**src/rtl/ks_sample_fifo.sv**
```systemverilog
`default_nettype none
// +-----------------------------------------------------------------------------+
// | ks_sample_fifo: Avalon-MM sample FIFO popped by the timer toggle tick.     |
// | Revision: 1.0                                                               |
// +-----------------------------------------------------------------------------+
module ks_sample_fifo #(
  parameter int DATA_W     = 16,
  parameter int DEPTH_LOG2 = 6
) (
  input  logic              clk,
  input  logic              reset,
  input  logic [2:0]        fifo_address,
  input  logic              fifo_chipselect,
  input  logic              fifo_write,
  input  logic [31:0]       fifo_writedata,
  output logic [31:0]       fifo_readdata,
  output logic              fifo_irq,
  input  logic              sample_tick,
  output logic [DATA_W-1:0] sample_out,
  output logic              sample_valid
);

  localparam int DEPTH = 1 << DEPTH_LOG2;
  localparam logic [DEPTH_LOG2:0] LVL_FULL = (DEPTH_LOG2+1)'(DEPTH);
  localparam logic [DEPTH_LOG2:0] THR_RST  = (DEPTH_LOG2+1)'(DEPTH / 2);

  logic [DATA_W-1:0]     mem [DEPTH];
  logic [DEPTH_LOG2-1:0] wr_ptr, rd_ptr;
  logic [DEPTH_LOG2:0]   level, level_nxt, threshold;
  logic                  underflow, overflow, irq_pending, enable, irq_en;
  logic                  sync1, sync2, sync3, tick;

  logic wr, push_req, stat_wr, ctrl_wr, thr_wr, flush;
  logic empty, full, pop, push, ovf_set, udf_set, irq_set;

  assign wr       = fifo_chipselect & fifo_write;
  assign push_req = wr & (fifo_address == 3'd0);
  assign stat_wr  = wr & (fifo_address == 3'd1);
  assign ctrl_wr  = wr & (fifo_address == 3'd2);
  assign thr_wr   = wr & (fifo_address == 3'd3);
  assign flush    = wr & (fifo_address == 3'd4);

  assign empty = (level == '0);
  assign full  = (level == LVL_FULL);

  // A flush in the same cycle as a tick suppresses both the pop and underflow.
  assign pop     = tick & enable & ~empty & ~flush;
  assign udf_set = tick & enable & empty & ~flush;
  // A slot freed by a same-cycle pop lets a write to a full FIFO through.
  assign push    = push_req & (~full | pop);
  assign ovf_set = push_req & full & ~pop;

  always_comb begin
    level_nxt = level;
    if (push && !pop)
      level_nxt = level + 1'b1;
    else if (pop && !push)
      level_nxt = level - 1'b1;
  end

  assign irq_set  = udf_set | (pop & (level_nxt <= threshold));
  assign fifo_irq = irq_pending & irq_en;

  // Three flops: two for metastability, the third to detect the rising edge.
  always_ff @(posedge clk or negedge reset) begin
    if (!reset) begin
      sync1 <= 1'b0;
      sync2 <= 1'b0;
      sync3 <= 1'b0;
      tick  <= 1'b0;
    end else begin
      sync1 <= sample_tick;
      sync2 <= sync1;
      sync3 <= sync2;
      tick  <= sync2 & ~sync3;
    end
  end

  always_ff @(posedge clk) begin
    if (push)
      mem[wr_ptr] <= fifo_writedata[DATA_W-1:0];
  end

  always_ff @(posedge clk or negedge reset) begin
    if (!reset) begin
      wr_ptr       <= '0;
      rd_ptr       <= '0;
      level        <= '0;
      sample_out   <= '0;
      sample_valid <= 1'b0;
    end else begin
      sample_valid <= pop;
      if (pop)
        sample_out <= mem[rd_ptr];
      if (flush) begin
        wr_ptr <= '0;
        rd_ptr <= '0;
        level  <= '0;
      end else begin
        if (push)
          wr_ptr <= wr_ptr + 1'b1;
        if (pop)
          rd_ptr <= rd_ptr + 1'b1;
        level <= level_nxt;
      end
    end
  end

  // Sticky flags: set has priority over a coincident write-one-to-clear.
  always_ff @(posedge clk or negedge reset) begin
    if (!reset) begin
      underflow   <= 1'b0;
      overflow    <= 1'b0;
      irq_pending <= 1'b0;
      enable      <= 1'b0;
      irq_en      <= 1'b0;
      threshold   <= THR_RST;
    end else begin
      underflow   <= udf_set | (underflow   & ~(stat_wr & fifo_writedata[2]));
      overflow    <= ovf_set | (overflow    & ~(stat_wr & fifo_writedata[3]));
      irq_pending <= irq_set | (irq_pending & ~(stat_wr & fifo_writedata[4]));
      if (ctrl_wr) begin
        enable <= fifo_writedata[0];
        irq_en <= fifo_writedata[1];
      end
      if (thr_wr)
        threshold <= fifo_writedata[DEPTH_LOG2:0];
    end
  end

  always_comb begin
    fifo_readdata = 32'd0;
    case (fifo_address)
      3'd0:    fifo_readdata = 32'(level);
      3'd1:    fifo_readdata = {27'd0, irq_pending, overflow, underflow, full, empty};
      3'd2:    fifo_readdata = {30'd0, irq_en, enable};
      3'd3:    fifo_readdata = 32'(threshold);
      3'd4:    fifo_readdata = 32'(sample_out);
      default: fifo_readdata = 32'd0;
    endcase
  end

endmodule
`default_nettype wire

```
**config.mk**
```make
export PLATFORM = asap7
export DESIGN_NAME = ks_sample_fifo
export DESIGN_NICKNAME = d
export VERILOG_FILES = /design/src/rtl/ks_sample_fifo.sv
export SDC_FILE = /design/constraint.sdc
export NUM_CORES = 1
export LEC_CHECK = 0
export ABC_AREA = 0
export BUFFER_PORTS_ARGS = -buffer_cell BUFx4_ASAP7_75t_R
export CAP_MARGIN = 20
export CORE_MARGIN = 1.5
export CORE_UTILIZATION = 46
export CORNER = BC
export CTS_CLUSTER_SIZE = 12
export DETAILED_ROUTE_END_ITERATION = 8
export GPL_ROUTABILITY_DRIVEN = 1
export PLACE_DENSITY = 0.72
export SKIP_CTS_REPAIR_TIMING = 1
export SYNTH_ARGS = -nofsm -noshare
export SYNTH_HDL_FRONTEND = slang
export SYNTH_SLANG_ARGS = --single-unit
```
**constraint.sdc**
```tcl
# times in ps, capacitances in fF
create_clock -name clk -period 580 [get_ports clk]
set_clock_uncertainty 20 [all_clocks]
set_input_delay 116 -clock clk [delete_from_list [all_inputs] [get_ports clk]]
set_output_delay 116 -clock clk [all_outputs]
set_load 2 [all_outputs]
```
Word-level counts from Yosys, hierarchy flattened
Memory sizes are Yosys's and may differ from the RTL's. A register that Yosys moved wholly into a read port is not among the register bits.
Index checks and enable logic that the tools add are counted.

operators by class
  add/sub/neg operators = 4
  order comparisons = 1
  equal/unequal tests = 5
  mux-type cells = 10
  bitwise gates (word level) = 36
  reduce and logical (&&, ||, !) cells = 9

operators by type and width
  cell                   number
  $pmux W16 S5           1
  $mux W6                4
  $and A1 B1 Y1          23
  $mux W7                3
  $add A6 B1 Y6 const B  2
  $not A1 Y1             8
  $add A7 B1 Y7 const B  1
  $eq A7 B7 Y1 const B   1
  $le A7 B7 Y1           1
  $logic_not A7 Y1       1
  $sub A7 B1 Y7 const B  1
  $eq A3 B2 Y1 const B   2
  $or A1 B1 Y1           5
  $reduce_bool A2 Y1     2
  $eq A3 B1 Y1 const B   1
  $eq A3 B3 Y1 const B   1
  $logic_not A1 Y1       3
  $logic_not A3 Y1       1
  $logic_and A1 B1 Y1    2
  $mux W1                2

word-level totals
  flip-flop bits (word level) = 36
  RAM bits = 1024
  bits of input ports = 40
  output and inout bits = 50
  word-level logic and storage cells = 80
  memories kept = 1

memories
  name  depth  bits a word  read ports  clocked after Yosys merged registers in  wr ports  RTL line  RTL
  mem   64     16           1           1                                        1         27        logic [DATA_W-1:0] mem [DEPTH];

Logic depth before layout (Yosys ltp)
Gate-level depths: netlist of the first run.

  depth in word-level cells = 14
  gate-level depth with buffers = 12
  mapped depth without buffers = 9

Least setup slack after synthesis of the first run
OpenSTA, ideal clock, no wires.

  path type = in2reg
  from = input fifo_address[0]
  to = register irq_pending
  library setup time = 14.7 ps
  arrival time = 348.8 ps
  required time = 545.3 ps
  slack = 196.5 ps
  stages = 11
  buffers on the path = 2
  path through = BUFx6f -> NOR2x1 -> AO31x2 -> OR2x2 -> BUFx3 -> OA33x2 -> XNOR2x2 -> XNOR2x2 -> AND5x1 -> AO21x1 -> OA31x2

on the way
  longest elaborated chain between the ends = 14
  elaborated cells on any way between the ends = 24
  classes of those cells = 1 x order compare; 2 x eq/ne; 2 x mux; 14 x bitwise; 5 x reduce/logical

ends and longest elaborated chain
  item                    RTL line  RTL
  start: declaration      12        input logic [2:0] fifo_address,
  $eq A3 B3 Y1            41        assign flush = wr & (fifo_address == 3'd4);
  $and A1 B1 Y1           41
  $not A1 Y1              47, 48
  $and A1 B1 Y1           47        assign pop = tick & enable & ~empty & ~flush;
  $or A1 B1 Y1            50        assign push = push_req & (~full | pop);
  $and A1 B1 Y1           50
  $logic_not A1 Y1        57        else if (pop && !push)
  $logic_and A1 B1 Y1     57
  $mux W7                 57
  $mux W7                 55        if (push && !pop)
  $le A7 B7 Y1            61        assign irq_set = udf_set | (pop & (level_nxt <= threshold));
  $and A1 B1 Y1           61
  $or A1 B1 Y1            61
  $or A1 B1 Y1 *          121       irq_pending <= irq_set | (irq_pending & ~(stat_wr & fifo_writedata[4]));
  end signal: assignment  121
  end: declaration        30        logic underflow, overflow, irq_pending, enable, irq_en;

Every way passes the cells marked *; elsewhere a longest branch is shown, timed or not.
A chain may end at the register's enable or synchronous reset.

==> results of run 1 <==
## through the flow
step	std cells	hold slack [ps]	setup WS, ps	total power, W
after detailed placement	5671	12.1	121	0.00651
after floorplan	5754	10.8	196	0.00614
after global routing	5792	5.30	146	0.00936
final	5792	13.5	129	0.00915
after CTS	5792	3.22	182	0.00911
after global placement	5670	12.1	124	0.00651
## cell type report
class | count | area, µm² | share of cell area, %
multi-input cells | 3983 | 361 | 48.6
repair buffers | 123 | 13.2 | 1.78
inverters | 55 | 2.51 | 0.338
clock inverters | 6 | 1.27 | 0.171
well taps | 366 | 10.7 | 1.44
clock buffers | 115 | 32.1 | 4.33
tie cells | 68 | 2.97 | 0.401
flip-flops and latches | 1076 | 318 | 42.9
## flip-flops by register name, summed over array words and instances (netlist names)
| signal | count |
|---|---|
| overflow | 1 |
| irq_en | 1 |
| level | 7 |
| sample_valid | 1 |
| sync3 | 1 |
| tick | 1 |
| sample_out | 16 |
| sync2 | 1 |
| sync1 | 1 |
| threshold | 7 |
| underflow | 1 |
| enable | 1 |
| rd_ptr | 6 |
| irq_pending | 1 |
| wr_ptr | 6 |
| mem | 1024 |
## cells by family after synthesis
logic type      after synthesis  synth area share [%]
other cells                   2                0.0121
xor+xnor                     15                 0.332
buf+inv                     627                  6.21
flops                      1076                  44.0
simple gates               1847                  22.4
fa+ha+maj                     3                0.0544
compound gates             2118                  27.0
## final timing paths
check / start / endpoint / cells past startpoint / slack [ps]
max in group asynchronous: reset / threshold[5] / 1 / 473
worst min-delay path: sync1 / sync2 / 1 / 14
worst min register to register: sync1 / sync2 / 1 / 14
min in group asynchronous: reset / irq_pending / 1 / 23
worst max-delay path: rd_ptr[0] / sample_out[14] / 10 / 129
worst max register to register: rd_ptr[0] / sample_out[14] / 10 / 129
## per-layer routing
metal,part of all wire (%),track usage (%),wire length (µm),vias up
M2,39,24.1,6120,26866
M4,9.7,1.87,1500,264
M5,1.9,1.69,297,2
M6,0,0,0,2
M3,49,20.7,7600,2714
M1,-,-,-,18461
M7,0.019,0,3,-
## power groups by stage
stage          sequential, W  combinational, W  clock (W)
2_1_floorplan        0.00346           0.00268          0
3_3_place_gp         0.00351           0.00300          0
3_5_place_dp         0.00351           0.00300          0
4_1_cts              0.00343           0.00300    0.00267
5_1_grt              0.00344           0.00315    0.00277
6_report             0.00343           0.00305    0.00267
## layout by cell type, fill, tap and decap left out, types with 41 or more instances in the layout
cell type and n:
AND2x2_ASAP7_75t_R 435, DFFHQNx1_ASAP7_75t_R 1024, DFFASRHQNx1_ASAP7_75t_R 52, INVx1_ASAP7_75t_R 51, TIEHIx1_ASAP7_75t_R 52, NAND2x1_ASAP7_75t_R 67
OR2x2_ASAP7_75t_R 136, AO21x1_ASAP7_75t_R 1766, OA21x2_ASAP7_75t_R 55, AND3x1_ASAP7_75t_R 74, OA211x2_ASAP7_75t_R 261, NOR2x1_ASAP7_75t_R 1006
OR3x1_ASAP7_75t_R 96, BUFx4_ASAP7_75t_R 57, BUFx16f_ASAP7_75t_R 93, BUFx3_ASAP7_75t_R 41
==> metrics.txt, run 1 <==
# TYPE chip_impl_metric gauge
chip_impl_info{name="status",value="finished with violations"} 1
chip_impl_info{name="failed_checks",value="max-slew violations"} 1
chip_impl_metric{name="timing_worst_slew_pin_value",unit="ps"} 326
chip_impl_metric{name="placement_rows",unit=""} 146
chip_impl_metric{name="finalCriticalPeriod",unit="ps"} 451
chip_impl_info{name="holdCritPathClass",value="flop to flop"} 1
chip_impl_metric{name="post_synth.cell_area_avg",unit="µm²"} 0.127
chip_impl_metric{name="cts_made_buffers",unit=""} 99
chip_impl_metric{name="power_frac_comb",unit="%"} 33.4
chip_impl_metric{name="post_detailed_route_via_to_cell_ratio",unit=""} 8.34
chip_impl_metric{name="arrival",unit="ps"} 500
chip_impl_metric{name="placement.io_buffers",unit=""} 57
chip_impl_metric{name="synth.distinct_cells",unit=""} 39
chip_impl_metric{name="core",unit="µm²"} 1560
chip_impl_metric{name="post_route_fraction_of_the_period_consumed_by_the_critical_path",unit="%"} 77.8
chip_impl_info{name="cp_cell_sequence",value="BUFx6f -> AND2x2 -> AO21x1 -> AO21x1 -> AO21x1 -> OA211x2 -> OR3x1 -> AND3x1 -> OR3x1 -> OAI21x1"} 1
chip_impl_metric{name="num_antenna_cells",unit=""} 0
chip_impl_metric{name="syn_to_final_growth",unit="%"} 2.45
chip_impl_info{name="tritoncts",value="built"} 1
chip_impl_metric{name="p_seq_share",unit="%"} 37.5
chip_impl_metric{name="hpwlAfterDp",unit="µm"} 8360
chip_impl_metric{name="postSynthCellCount",unit=""} 5688
chip_impl_metric{name="max_slew_margin",unit="%"} -1.88
chip_impl_metric{name="cts.reportedPaths.clkPinSlew",unit="ps"} 10
chip_impl_metric{name="remaining_drc_errors",unit=""} 0
chip_impl_info{name="post-synth-top-count-cell",value="AO21x1_ASAP7_75t_R"} 1
chip_impl_metric{name="synthesis.area",unit="µm²"} 724
chip_impl_metric{name="post-route-cell-area",unit="µm²"} 742
chip_impl_metric{name="final_weighted_congestion_of_routability_driven_global_placement",unit=""} 0.558
chip_impl_metric{name="ir_worst_vdd",unit="mV"} 9.60
chip_impl_metric{name="netlist.area_leader.share",unit="%"} 41.2
chip_impl_info{name="synth_top_cells_by_area",value="DFFHQNx1_ASAP7_75t_R 41%, AO21x1_ASAP7_75t_R 21%, NOR2x1_ASAP7_75t_R 12%"} 1
chip_impl_info{name="timing.critical_path.slowest_stage_cell",value="DFFASRHQNx1_ASAP7_75t_R"} 1
chip_impl_metric{name="detail_route.iter0.violations",unit=""} 1063
chip_impl_info{name="cpLargestDelayFamily",value="simple AND/OR/NAND/NOR gates"} 1
chip_impl_info{name="timing_worst_setup_path_type",value="flop to flop"} 1
chip_impl_info{name="crit_path_start_kind",value="flop"} 1
chip_impl_metric{name="numClockSinks",unit=""} 1076
chip_impl_info{name="cts_root_buf",value="BUFx8_ASAP7_75t_R"} 1
chip_impl_metric{name="grt_pass1_wl",unit="µm"} 23400
chip_impl_metric{name="grt_max_degree",unit=""} 145
chip_impl_metric{name="floorplan_die_area",unit="µm²"} 1820
chip_impl_metric{name="timing.final.hold_violations",unit=""} 0
chip_impl_metric{name="internal-power",unit="W"} 0.00630
chip_impl_info{name="netlist.top_cell.by_area",value="DFFHQNx1_ASAP7_75t_R"} 1
chip_impl_metric{name="wirelength",unit="µm"} 15500
chip_impl_metric{name="grt_usage",unit="%"} 9.97
chip_impl_metric{name="critical_path.n_buffers_inverters",unit=""} 1
chip_impl_metric{name="p_sw_share",unit="%"} 31.1
chip_impl_info{name="yosys-top-cells-count",value="1766 x AO21x1_ASAP7_75t_R, 1024 x DFFHQNx1_ASAP7_75t_R, 1006 x NOR2x1_ASAP7_75t_R, 553 x BUFx2_ASAP7_75t_R, 435 x AND2x2_ASAP7_75t_R"} 1
chip_impl_metric{name="clock_latency",unit="ps"} 86
chip_impl_info{name="most_frequent_cell_on_the_critical_path",value="AO21x1_ASAP7_75t_R"} 1
chip_impl_metric{name="proportion_of_power_drawn_by_the_clock_network",unit="%"} 29.1
chip_impl_metric{name="postSynth.asyncResetShare",unit="%"} 4.83
chip_impl_metric{name="finalCoreUtilization",unit="%"} 47.5
chip_impl_metric{name="fill_cells",unit=""} 7441
chip_impl_metric{name="route.antenna.remaining_nets",unit=""} 0
chip_impl_metric{name="p_per_area",unit="nW/µm²"} 12300
chip_impl_metric{name="detail_route.first_pass.iterations",unit=""} 5
chip_impl_metric{name="via_count_of_the_first_global_routing_pass",unit=""} 42025
chip_impl_metric{name="timing.setup.tns",unit="ps"} 0
chip_impl_metric{name="ys_warn_count",unit=""} 1
chip_impl_metric{name="cellLeakagePower",unit="nW"} 494
chip_impl_info{name="synth_ff_type",value="DFFHQNx1_ASAP7_75t_R"} 1
chip_impl_metric{name="final_layout_size_suffix_gt1_share",unit="%"} 21.5
chip_impl_metric{name="start_util",unit="%"} 46.3
chip_impl_metric{name="ctsHtreeMaxLevel",unit=""} 3
chip_impl_metric{name="ys_seq_elements",unit=""} 1076
chip_impl_metric{name="clk_path_buf_depth",unit=""} 3
chip_impl_metric{name="vias",unit=""} 48309
chip_impl_metric{name="path_max_fanout",unit=""} 129
chip_impl_metric{name="p_switching",unit="W"} 0.00285
chip_impl_metric{name="width_of_the_die",unit="µm"} 42.7
chip_impl_metric{name="place_area",unit="µm²"} 708
chip_impl_metric{name="routed_wire_length_per_instance",unit="µm"} 2.68
chip_impl_metric{name="grt_remaining_overflow",unit=""} 0
chip_impl_metric{name="chipHeight",unit="µm"} 42.7
chip_impl_info{name="worstSetupEndpointType",value="flop"} 1
chip_impl_info{name="rsz0062_at_grt",value="false"} 1
chip_impl_metric{name="timing.fmax",unit="MHz"} 2220
chip_impl_metric{name="yosysSeqAreaShare",unit="%"} 44.0
chip_impl_metric{name="timing.final.setup_violations",unit=""} 0
chip_impl_metric{name="worst-endpoint-required",unit="ps"} 628
chip_impl_metric{name="pins_over_slew_limit",unit=""} 20
chip_impl_metric{name="finalNetCount",unit=""} 5446
chip_impl_metric{name="number_of_max_cap_violations",unit=""} 0
chip_impl_metric{name="num_io_pins",unit=""} 90
chip_impl_metric{name="delay_of_the_slowest_cell_on_the_worst_path",unit="ps"} 70
No activity file was read; power rests on OpenSTA's default activity.
==> run 2, diff against run 1 <==
Settings changed: PLACE_DENSITY 0.72 to 0.74.
Clock period 580 ps to 410 ps, I/O delays scaled along.
==> metrics.txt, run 2 (synthesis results as in run 1) <==
# TYPE chip_impl_metric gauge
chip_impl_info{name="max_flop_register",value="mem"} 1
chip_impl_info{name="worst_min_delay_path_startpoint",value="sample_tick"} 1
chip_impl_metric{name="grt_pass1_wl",unit="µm"} 23300
chip_impl_metric{name="ctsHtreeMaxLevel",unit=""} 3
chip_impl_metric{name="timing.fmax",unit="MHz"} 2540
chip_impl_info{name="holdCritPathClass",value="input pin to flop"} 1
chip_impl_metric{name="postLayoutSetupSlackWorst",unit="ps"} 17.0
chip_impl_metric{name="num_antenna_cells",unit=""} 0
chip_impl_info{name="cts_root_buf",value="BUFx8_ASAP7_75t_R"} 1
chip_impl_metric{name="placement.io_buffers",unit=""} 57
chip_impl_info{name="layout.cells.most_common",value="AO21x1_ASAP7_75t_R"} 1
chip_impl_info{name="status",value="finished clean"} 1
chip_impl_metric{name="number_of_max_cap_violations",unit=""} 0
chip_impl_metric{name="remaining_drc_errors",unit=""} 0
chip_impl_metric{name="detail_route.iter0.violations",unit=""} 1245
chip_impl_metric{name="numClockSinks",unit=""} 1076
chip_impl_metric{name="detail_route.first_pass.iterations",unit=""} 4
chip_impl_info{name="crit-reg2reg-launch",value="rd_ptr[1]"} 1
chip_impl_metric{name="post_route_fraction_of_the_period_consumed_by_the_critical_path",unit="%"} 95.8
chip_impl_info{name="worstHoldEndpoint",value="sync1"} 1
chip_impl_metric{name="final_weighted_congestion_of_routability_driven_global_placement",unit=""} 0.579
chip_impl_metric{name="timing_worst_slew_pin_value",unit="ps"} 249
chip_impl_info{name="crit-reg2reg-capture",value="sample_out[13]"} 1
chip_impl_metric{name="detailedPlace.worstSlack",unit="ps"} 20.4
chip_impl_info{name="tritoncts",value="built"} 1
chip_impl_metric{name="cellLeakagePower",unit="nW"} 508
chip_impl_metric{name="post_detailed_route_via_to_cell_ratio",unit=""} 8.18
chip_impl_metric{name="floorplan_die_area",unit="µm²"} 1820
chip_impl_metric{name="placement_rows",unit=""} 146
chip_impl_metric{name="syn_to_final_growth",unit="%"} 4.04
chip_impl_metric{name="hpwlAfterDp",unit="µm"} 9090
chip_impl_metric{name="route.antenna.remaining_nets",unit=""} 0
chip_impl_info{name="timing.critical_path.slowest_stage_cell",value="OA211x2_ASAP7_75t_R"} 1
chip_impl_metric{name="grt_usage",unit="%"} 9.91
chip_impl_metric{name="pins_over_slew_limit",unit=""} 0
chip_impl_metric{name="critical_path.n_buffers_inverters",unit=""} 1
chip_impl_metric{name="finalCriticalPeriod",unit="ps"} 393
chip_impl_metric{name="width_of_the_die",unit="µm"} 42.7
chip_impl_metric{name="via_count_of_the_first_global_routing_pass",unit=""} 42633
chip_impl_info{name="top_registers",value="mem: 1024 flops, sample_out: 16 flops"} 1
chip_impl_metric{name="clock_latency",unit="ps"} 86
chip_impl_metric{name="ir_worst_vdd",unit="mV"} 9.69
chip_impl_metric{name="cts.reportedPaths.clkPinSlew",unit="ps"} 10
chip_impl_metric{name="grt_max_degree",unit=""} 108
chip_impl_metric{name="timing.final.hold_violations",unit=""} 0
chip_impl_metric{name="arrival",unit="ps"} 441
chip_impl_info{name="worstSetupEndpointType",value="flop"} 1
chip_impl_metric{name="ff2ff_path_depth",unit=""} 7
chip_impl_metric{name="core",unit="µm²"} 1560
chip_impl_info{name="crit_path_start_kind",value="flop"} 1
chip_impl_metric{name="clk_path_buf_depth",unit=""} 3
chip_impl_metric{name="start_util",unit="%"} 46.3
chip_impl_metric{name="grt_remaining_overflow",unit=""} 0
chip_impl_metric{name="timing.setup.tns",unit="ps"} 0
chip_impl_metric{name="delay_of_the_slowest_cell_on_the_worst_path",unit="ps"} 80
chip_impl_metric{name="path_max_fanout",unit=""} 107
chip_impl_metric{name="final_layout_size_suffix_gt1_share",unit="%"} 22.8
chip_impl_metric{name="min_path_cells",unit=""} 3
chip_impl_info{name="rsz0062_at_grt",value="false"} 1
chip_impl_info{name="cp_cell_sequence",value="BUFx6f -> OA211x2 -> OA211x2 -> OR3x1 -> AND3x1 -> OR3x1 -> OAI21x1"} 1
chip_impl_metric{name="timing.final.setup_violations",unit=""} 0
chip_impl_metric{name="largest_reg_flops",unit=""} 1024
chip_impl_metric{name="worst-endpoint-required",unit="ps"} 458
chip_impl_metric{name="wirelength",unit="µm"} 15400
chip_impl_info{name="layout_common_cells",value="1766 x AO21x1_ASAP7_75t_R, 1024 x DFFHQNx1_ASAP7_75t_R, 1006 x NOR2x1_ASAP7_75t_R"} 1
chip_impl_metric{name="vias",unit=""} 48145
chip_impl_info{name="timing_worst_setup_path_type",value="flop to flop"} 1
chip_impl_metric{name="routed_wire_length_per_instance",unit="µm"} 2.62
chip_impl_metric{name="p_per_area",unit="nW/µm²"} 17200
chip_impl_metric{name="cts_made_buffers",unit=""} 99
chip_impl_metric{name="r2r_slack",unit="ps"} 17
chip_impl_metric{name="finalNetCount",unit=""} 5543
chip_impl_metric{name="num_io_pins",unit=""} 90
chip_impl_metric{name="chipHeight",unit="µm"} 42.7
chip_impl_metric{name="max_slew_margin",unit="%"} 22.1
chip_impl_info{name="cpLargestDelayFamily",value="compound AO/OA/AOI/OAI gates"} 1
chip_impl_metric{name="fill_cells",unit=""} 7334
[run 2: changes by cell type in the layout (fill, tap and decap cells not counted)]
cell / change
BUFx6f_ASAP7_75t_R: +60
BUFx2_ASAP7_75t_R: +3
CKINVDCx12_ASAP7_75t_R: -2
BUFx3_ASAP7_75t_R: +32
INVx8_ASAP7_75t_R: -2
BUFx16f_ASAP7_75t_R: +1
BUFx24_ASAP7_75t_R: +1
[run 2: worst max path at each step]
| stage | to | slack (ps) | start | depth (start not counted) |
|---|---|---|---|---|
| 2_1_floorplan | irq_pending | 60 | fifo_address[0] | 11 |
| 3_3_place_gp | mem[31][9] | 22 | fifo_address[1] | 10 |
| 3_5_place_dp | mem[31][9] | 20 | fifo_address[1] | 10 |
| 4_1_cts | sample_out[9] | 49 | rd_ptr[0] | 11 |
| 5_1_grt | sample_out[11] | 27 | rd_ptr[1] | 7 |
| 6_report | sample_out[13] | 17 | rd_ptr[1] | 7 |
[run 2: layer usage]
layer  vias up  GRT usage, %  wire (µm)
M7           -             0          0
M6           4             0          0
M5           8          1.57        284
M4         253          1.86       1700
M3        2806          20.4       7490
M2       26423          24.3       5960
M1       18651             -          -
[run 2: stage by stage]
stage	power (W)	std cells	util, %	area [µm²]	hold WS [ps]
5_1_grt	0.0133	5885	48.2	753	0.132
3_5_place_dp	0.00928	5763	46.1	720	11.4
6_report	0.0130	5885	48.2	753	7.59
3_3_place_gp	0.00927	5763	46.1	720	12.3
4_1_cts	0.0129	5880	48.2	753	-27.3
2_1_floorplan	0.00868	5754	-	727	10.8
[run 2: final cells by class]
type                            count  area [µm²]  share of cell area, %
Multi-Input combinational cell   3983         361                   47.9
Inverter                           55        2.51                  0.333
Tie cell                           68        2.97                  0.395
Sequential cell                  1076         318                   42.3
Clock buffer                      115        32.6                   4.33
Timing Repair Buffer              220        25.3                   3.35
Tap cell                          366        10.7                   1.42
Clock inverter                      2       0.219                 0.0290
[run 2: where the power goes]
group	internal, W	switching [W]	leakage (nW)
Sequential	0.00455	0.000312	134
Clock	0.00223	0.00152	32.7
Combinational	0.00214	0.00221	341
[run 2: worst reg2reg max path, stage delays in order (launching register included)]
cell and delay [ps]:
DFFASRHQNx1_ASAP7_75t_R 59, BUFx6f_ASAP7_75t_R 30, OA211x2_ASAP7_75t_R 156, OA211x2_ASAP7_75t_R 28, OR3x1_ASAP7_75t_R 28, AND3x1_ASAP7_75t_R 22, OR3x1_ASAP7_75t_R 28, OAI21x1_ASAP7_75t_R 7
==> run 3, diff against run 2 <==
Settings changed: ABC_AREA 0 to 1, PLACE_DENSITY 0.74 to 0.72.
Clock period 410 ps to 430 ps, I/O delays scaled along.
==> metrics.txt, run 3 <==
# TYPE chip_impl_metric gauge
chip_impl_metric{name="synthesis.area",unit="µm²"} 739
chip_impl_metric{name="num_antenna_cells",unit=""} 0
chip_impl_metric{name="grt_max_degree",unit=""} 205
chip_impl_metric{name="ctsHtreeMaxLevel",unit=""} 3
chip_impl_metric{name="p_per_area",unit="nW/µm²"} 17500
chip_impl_metric{name="clk_path_buf_depth",unit=""} 3
chip_impl_metric{name="grt_usage",unit="%"} 10.6
chip_impl_metric{name="start_util",unit="%"} 46.5
chip_impl_metric{name="placement_rows",unit=""} 147
chip_impl_info{name="tritoncts",value="built"} 1
chip_impl_metric{name="arrival",unit="ps"} 464
chip_impl_metric{name="remaining_drc_errors",unit=""} 0
chip_impl_metric{name="syn_to_final_growth",unit="%"} 4.04
chip_impl_metric{name="finalCoreUtilization",unit="%"} 48.4
chip_impl_metric{name="routed_wire_length_per_instance",unit="µm"} 2.76
chip_impl_metric{name="clock_latency",unit="ps"} 91
chip_impl_metric{name="num_io_pins",unit=""} 90
chip_impl_metric{name="postSynthCellCount",unit=""} 5898
chip_impl_metric{name="vias",unit=""} 50813
chip_impl_info{name="layout.cells.most_common",value="AO21x1_ASAP7_75t_R"} 1
chip_impl_info{name="yosys-top-cells-count",value="1861 x AO21x1_ASAP7_75t_R, 1024 x DFFHQNx1_ASAP7_75t_R, 906 x NOR2x1_ASAP7_75t_R, 490 x BUFx2_ASAP7_75t_R, 361 x OA21x2_ASAP7_75t_R"} 1
chip_impl_metric{name="route.antenna.remaining_nets",unit=""} 0
chip_impl_metric{name="grt_pass1_wl",unit="µm"} 25100
chip_impl_metric{name="via_count_of_the_first_global_routing_pass",unit=""} 43833
chip_impl_metric{name="timing.final.setup_violations",unit=""} 0
chip_impl_info{name="rsz0062_at_grt",value="false"} 1
chip_impl_info{name="synth_ff_type",value="DFFHQNx1_ASAP7_75t_R"} 1
chip_impl_metric{name="postSynth.asyncResetShare",unit="%"} 4.83
chip_impl_metric{name="post_detailed_route_via_to_cell_ratio",unit=""} 8.30
chip_impl_info{name="top_registers",value="mem: 1024 flops, sample_out: 16 flops"} 1
chip_impl_info{name="crit_path_start_kind",value="flop"} 1
chip_impl_info{name="max_flop_register",value="mem"} 1
chip_impl_metric{name="detail_route.first_pass.iterations",unit=""} 6
chip_impl_info{name="post-synth-top-count-cell",value="AO21x1_ASAP7_75t_R"} 1
chip_impl_metric{name="finalCriticalPeriod",unit="ps"} 417
chip_impl_metric{name="yosysSeqAreaShare",unit="%"} 43.1
chip_impl_metric{name="timing.setup.tns",unit="ps"} 0
chip_impl_metric{name="netlist.area_leader.share",unit="%"} 40.4
chip_impl_metric{name="post_route_fraction_of_the_period_consumed_by_the_critical_path",unit="%"} 97.0
chip_impl_metric{name="cellLeakagePower",unit="nW"} 482
chip_impl_info{name="status",value="finished clean"} 1
chip_impl_metric{name="hold-worst-slack",unit="ps"} 12.1
chip_impl_metric{name="final_weighted_congestion_of_routability_driven_global_placement",unit=""} 0.582
chip_impl_metric{name="cts_made_buffers",unit=""} 99
chip_impl_info{name="holdCritPathClass",value="flop to flop"} 1
chip_impl_metric{name="largest_reg_flops",unit=""} 1024
chip_impl_metric{name="detail_route.iter0.violations",unit=""} 1112
chip_impl_metric{name="ys_warn_count",unit=""} 1
chip_impl_metric{name="cts.reportedPaths.clkPinSlew",unit="ps"} 11
chip_impl_metric{name="path_max_fanout",unit=""} 204
chip_impl_metric{name="finalNetCount",unit=""} 5773
chip_impl_metric{name="chipHeight",unit="µm"} 43.1
chip_impl_metric{name="numClockSinks",unit=""} 1076
chip_impl_metric{name="ys_seq_elements",unit=""} 1076
chip_impl_metric{name="max_slew_margin",unit="%"} 0.145
chip_impl_metric{name="post_synth.cell_area_avg",unit="µm²"} 0.125
chip_impl_info{name="layout_common_cells",value="1861 x AO21x1_ASAP7_75t_R, 1024 x DFFHQNx1_ASAP7_75t_R, 906 x NOR2x1_ASAP7_75t_R"} 1
chip_impl_info{name="cts_root_buf",value="BUFx8_ASAP7_75t_R"} 1
chip_impl_metric{name="pins_over_slew_limit",unit=""} 0
chip_impl_info{name="timing_worst_setup_path_type",value="flop to flop"} 1
chip_impl_metric{name="worst-endpoint-required",unit="ps"} 477
chip_impl_metric{name="grt_remaining_overflow",unit=""} 0
chip_impl_metric{name="core",unit="µm²"} 1590
chip_impl_metric{name="wirelength",unit="µm"} 16900
chip_impl_metric{name="timing.final.hold_violations",unit=""} 0
chip_impl_metric{name="ir_worst_vdd",unit="mV"} 10.1
chip_impl_metric{name="timing.fmax",unit="MHz"} 2400
chip_impl_metric{name="timing_worst_slew_pin_value",unit="ps"} 320
chip_impl_metric{name="width_of_the_die",unit="µm"} 43.1
chip_impl_info{name="netlist.top_cell.by_area",value="DFFHQNx1_ASAP7_75t_R"} 1
chip_impl_metric{name="synth.distinct_cells",unit=""} 41
chip_impl_metric{name="number_of_max_cap_violations",unit=""} 0
chip_impl_metric{name="floorplan_die_area",unit="µm²"} 1860
chip_impl_metric{name="placement.io_buffers",unit=""} 57
chip_impl_info{name="worstSetupEndpointType",value="flop"} 1
chip_impl_info{name="synth_top_cells_by_area",value="DFFHQNx1_ASAP7_75t_R 40%, AO21x1_ASAP7_75t_R 22%, NOR2x1_ASAP7_75t_R 11%"} 1
chip_impl_metric{name="final_layout_size_suffix_gt1_share",unit="%"} 15.5
chip_impl_metric{name="hpwlAfterDp",unit="µm"} 10400
run 3: cell count changes after synthesis, moves of 34 or more:
cell and change:
AND2x2_ASAP7_75t_R -357, AO21x1_ASAP7_75t_R +95, AO221x1_ASAP7_75t_R +36, AOI21x1_ASAP7_75t_R +86
BUFx2_ASAP7_75t_R -63, BUFx3_ASAP7_75t_R +34, INVx1_ASAP7_75t_R +261, NAND2x1_ASAP7_75t_R +256
NOR2x1_ASAP7_75t_R -100, OA211x2_ASAP7_75t_R -235, OA21x2_ASAP7_75t_R +306, OR2x2_ASAP7_75t_R -134
OR3x1_ASAP7_75t_R -82
run 3: worst paths after layout:
path                                start       endpoint  slack (ps)  cells after the start
worst max-delay path            rd_ptr[0]  sample_out[3]          13                      9
worst min-delay path                sync1          sync2          12                      1
worst max register to register  rd_ptr[0]  sample_out[3]          13                      9
worst min register to register      sync1          sync2          12                      1
max in group asynchronous           reset   threshold[5]         310                      3
min in group asynchronous           reset         enable          15                      3
run 3: area by class of cell:
cell class,count,area (µm²)
Timing Repair Buffer,225,24.9
Inverter,328,14.8
Fill cell,7608,820
Tap cell,368,10.7
Sequential cell,1076,318
Clock inverter,7,2.35
Tie cell,68,2.97
Clock buffer,114,31.8
Multi-Input combinational cell,3935,363
run 3: report_power, final:
group / switching, W / internal, W / total [W]
Clock: 0.00152 / 0.00212 / 0.00363
Combinational: 0.00281 / 0.00271 / 0.00552
Sequential: 0.000189 / 0.00412 / 0.00431
run 3: cells by family (layout without fill, tap and decap cells):
group | Yosys count | count (layout) | share of synthesized area (%)
compound gates | 2432 | 2432 | 30.6
xor+xnor | 11 | 11 | 0.239
buf+inv | 885 | 674 | 7.79
flops | 1076 | 1076 | 43.1
other cells | 2 | 68 | 0.0118
simple gates | 1492 | 1492 | 18.3
run 3: through the flow:
stage               std cells  power, W  instance area, µm²  setup WS, ps
finish                   6121    0.0135                 768          12.8
global route             6121    0.0138                 768          23.5
CTS                      6115    0.0134                 768          31.5
detailed placement       5994   0.00983                 734          25.5
global placement         5994   0.00982                 734          27.5
floorplan                5964   0.00904                 741          89.2
run 3: layer usage:
metal | vias to the layer above | routed length, µm | track usage [%]
M1 | 19152 | - | -
M2 | 28222 | 6520 | 26.2
M3 | 3173 | 8040 | 21.3
M4 | 254 | 2050 | 2.37
M5 | 12 | 292 | 1.63
M6 | 0 | 12 | 0
M7 | - | 0 | 0
run 3: worst max-delay path, stage by stage (launching register included):
cell,delay [ps]
DFFASRHQNx1_ASAP7_75t_R,53
BUFx24_ASAP7_75t_R,36
AO21x1_ASAP7_75t_R,51
AO21x1_ASAP7_75t_R,18
NAND2x1_ASAP7_75t_R,11
NAND2x1_ASAP7_75t_R,8
AO21x1_ASAP7_75t_R,22
OA211x2_ASAP7_75t_R,31
OR3x1_ASAP7_75t_R,31
AOI22x1_ASAP7_75t_R,14
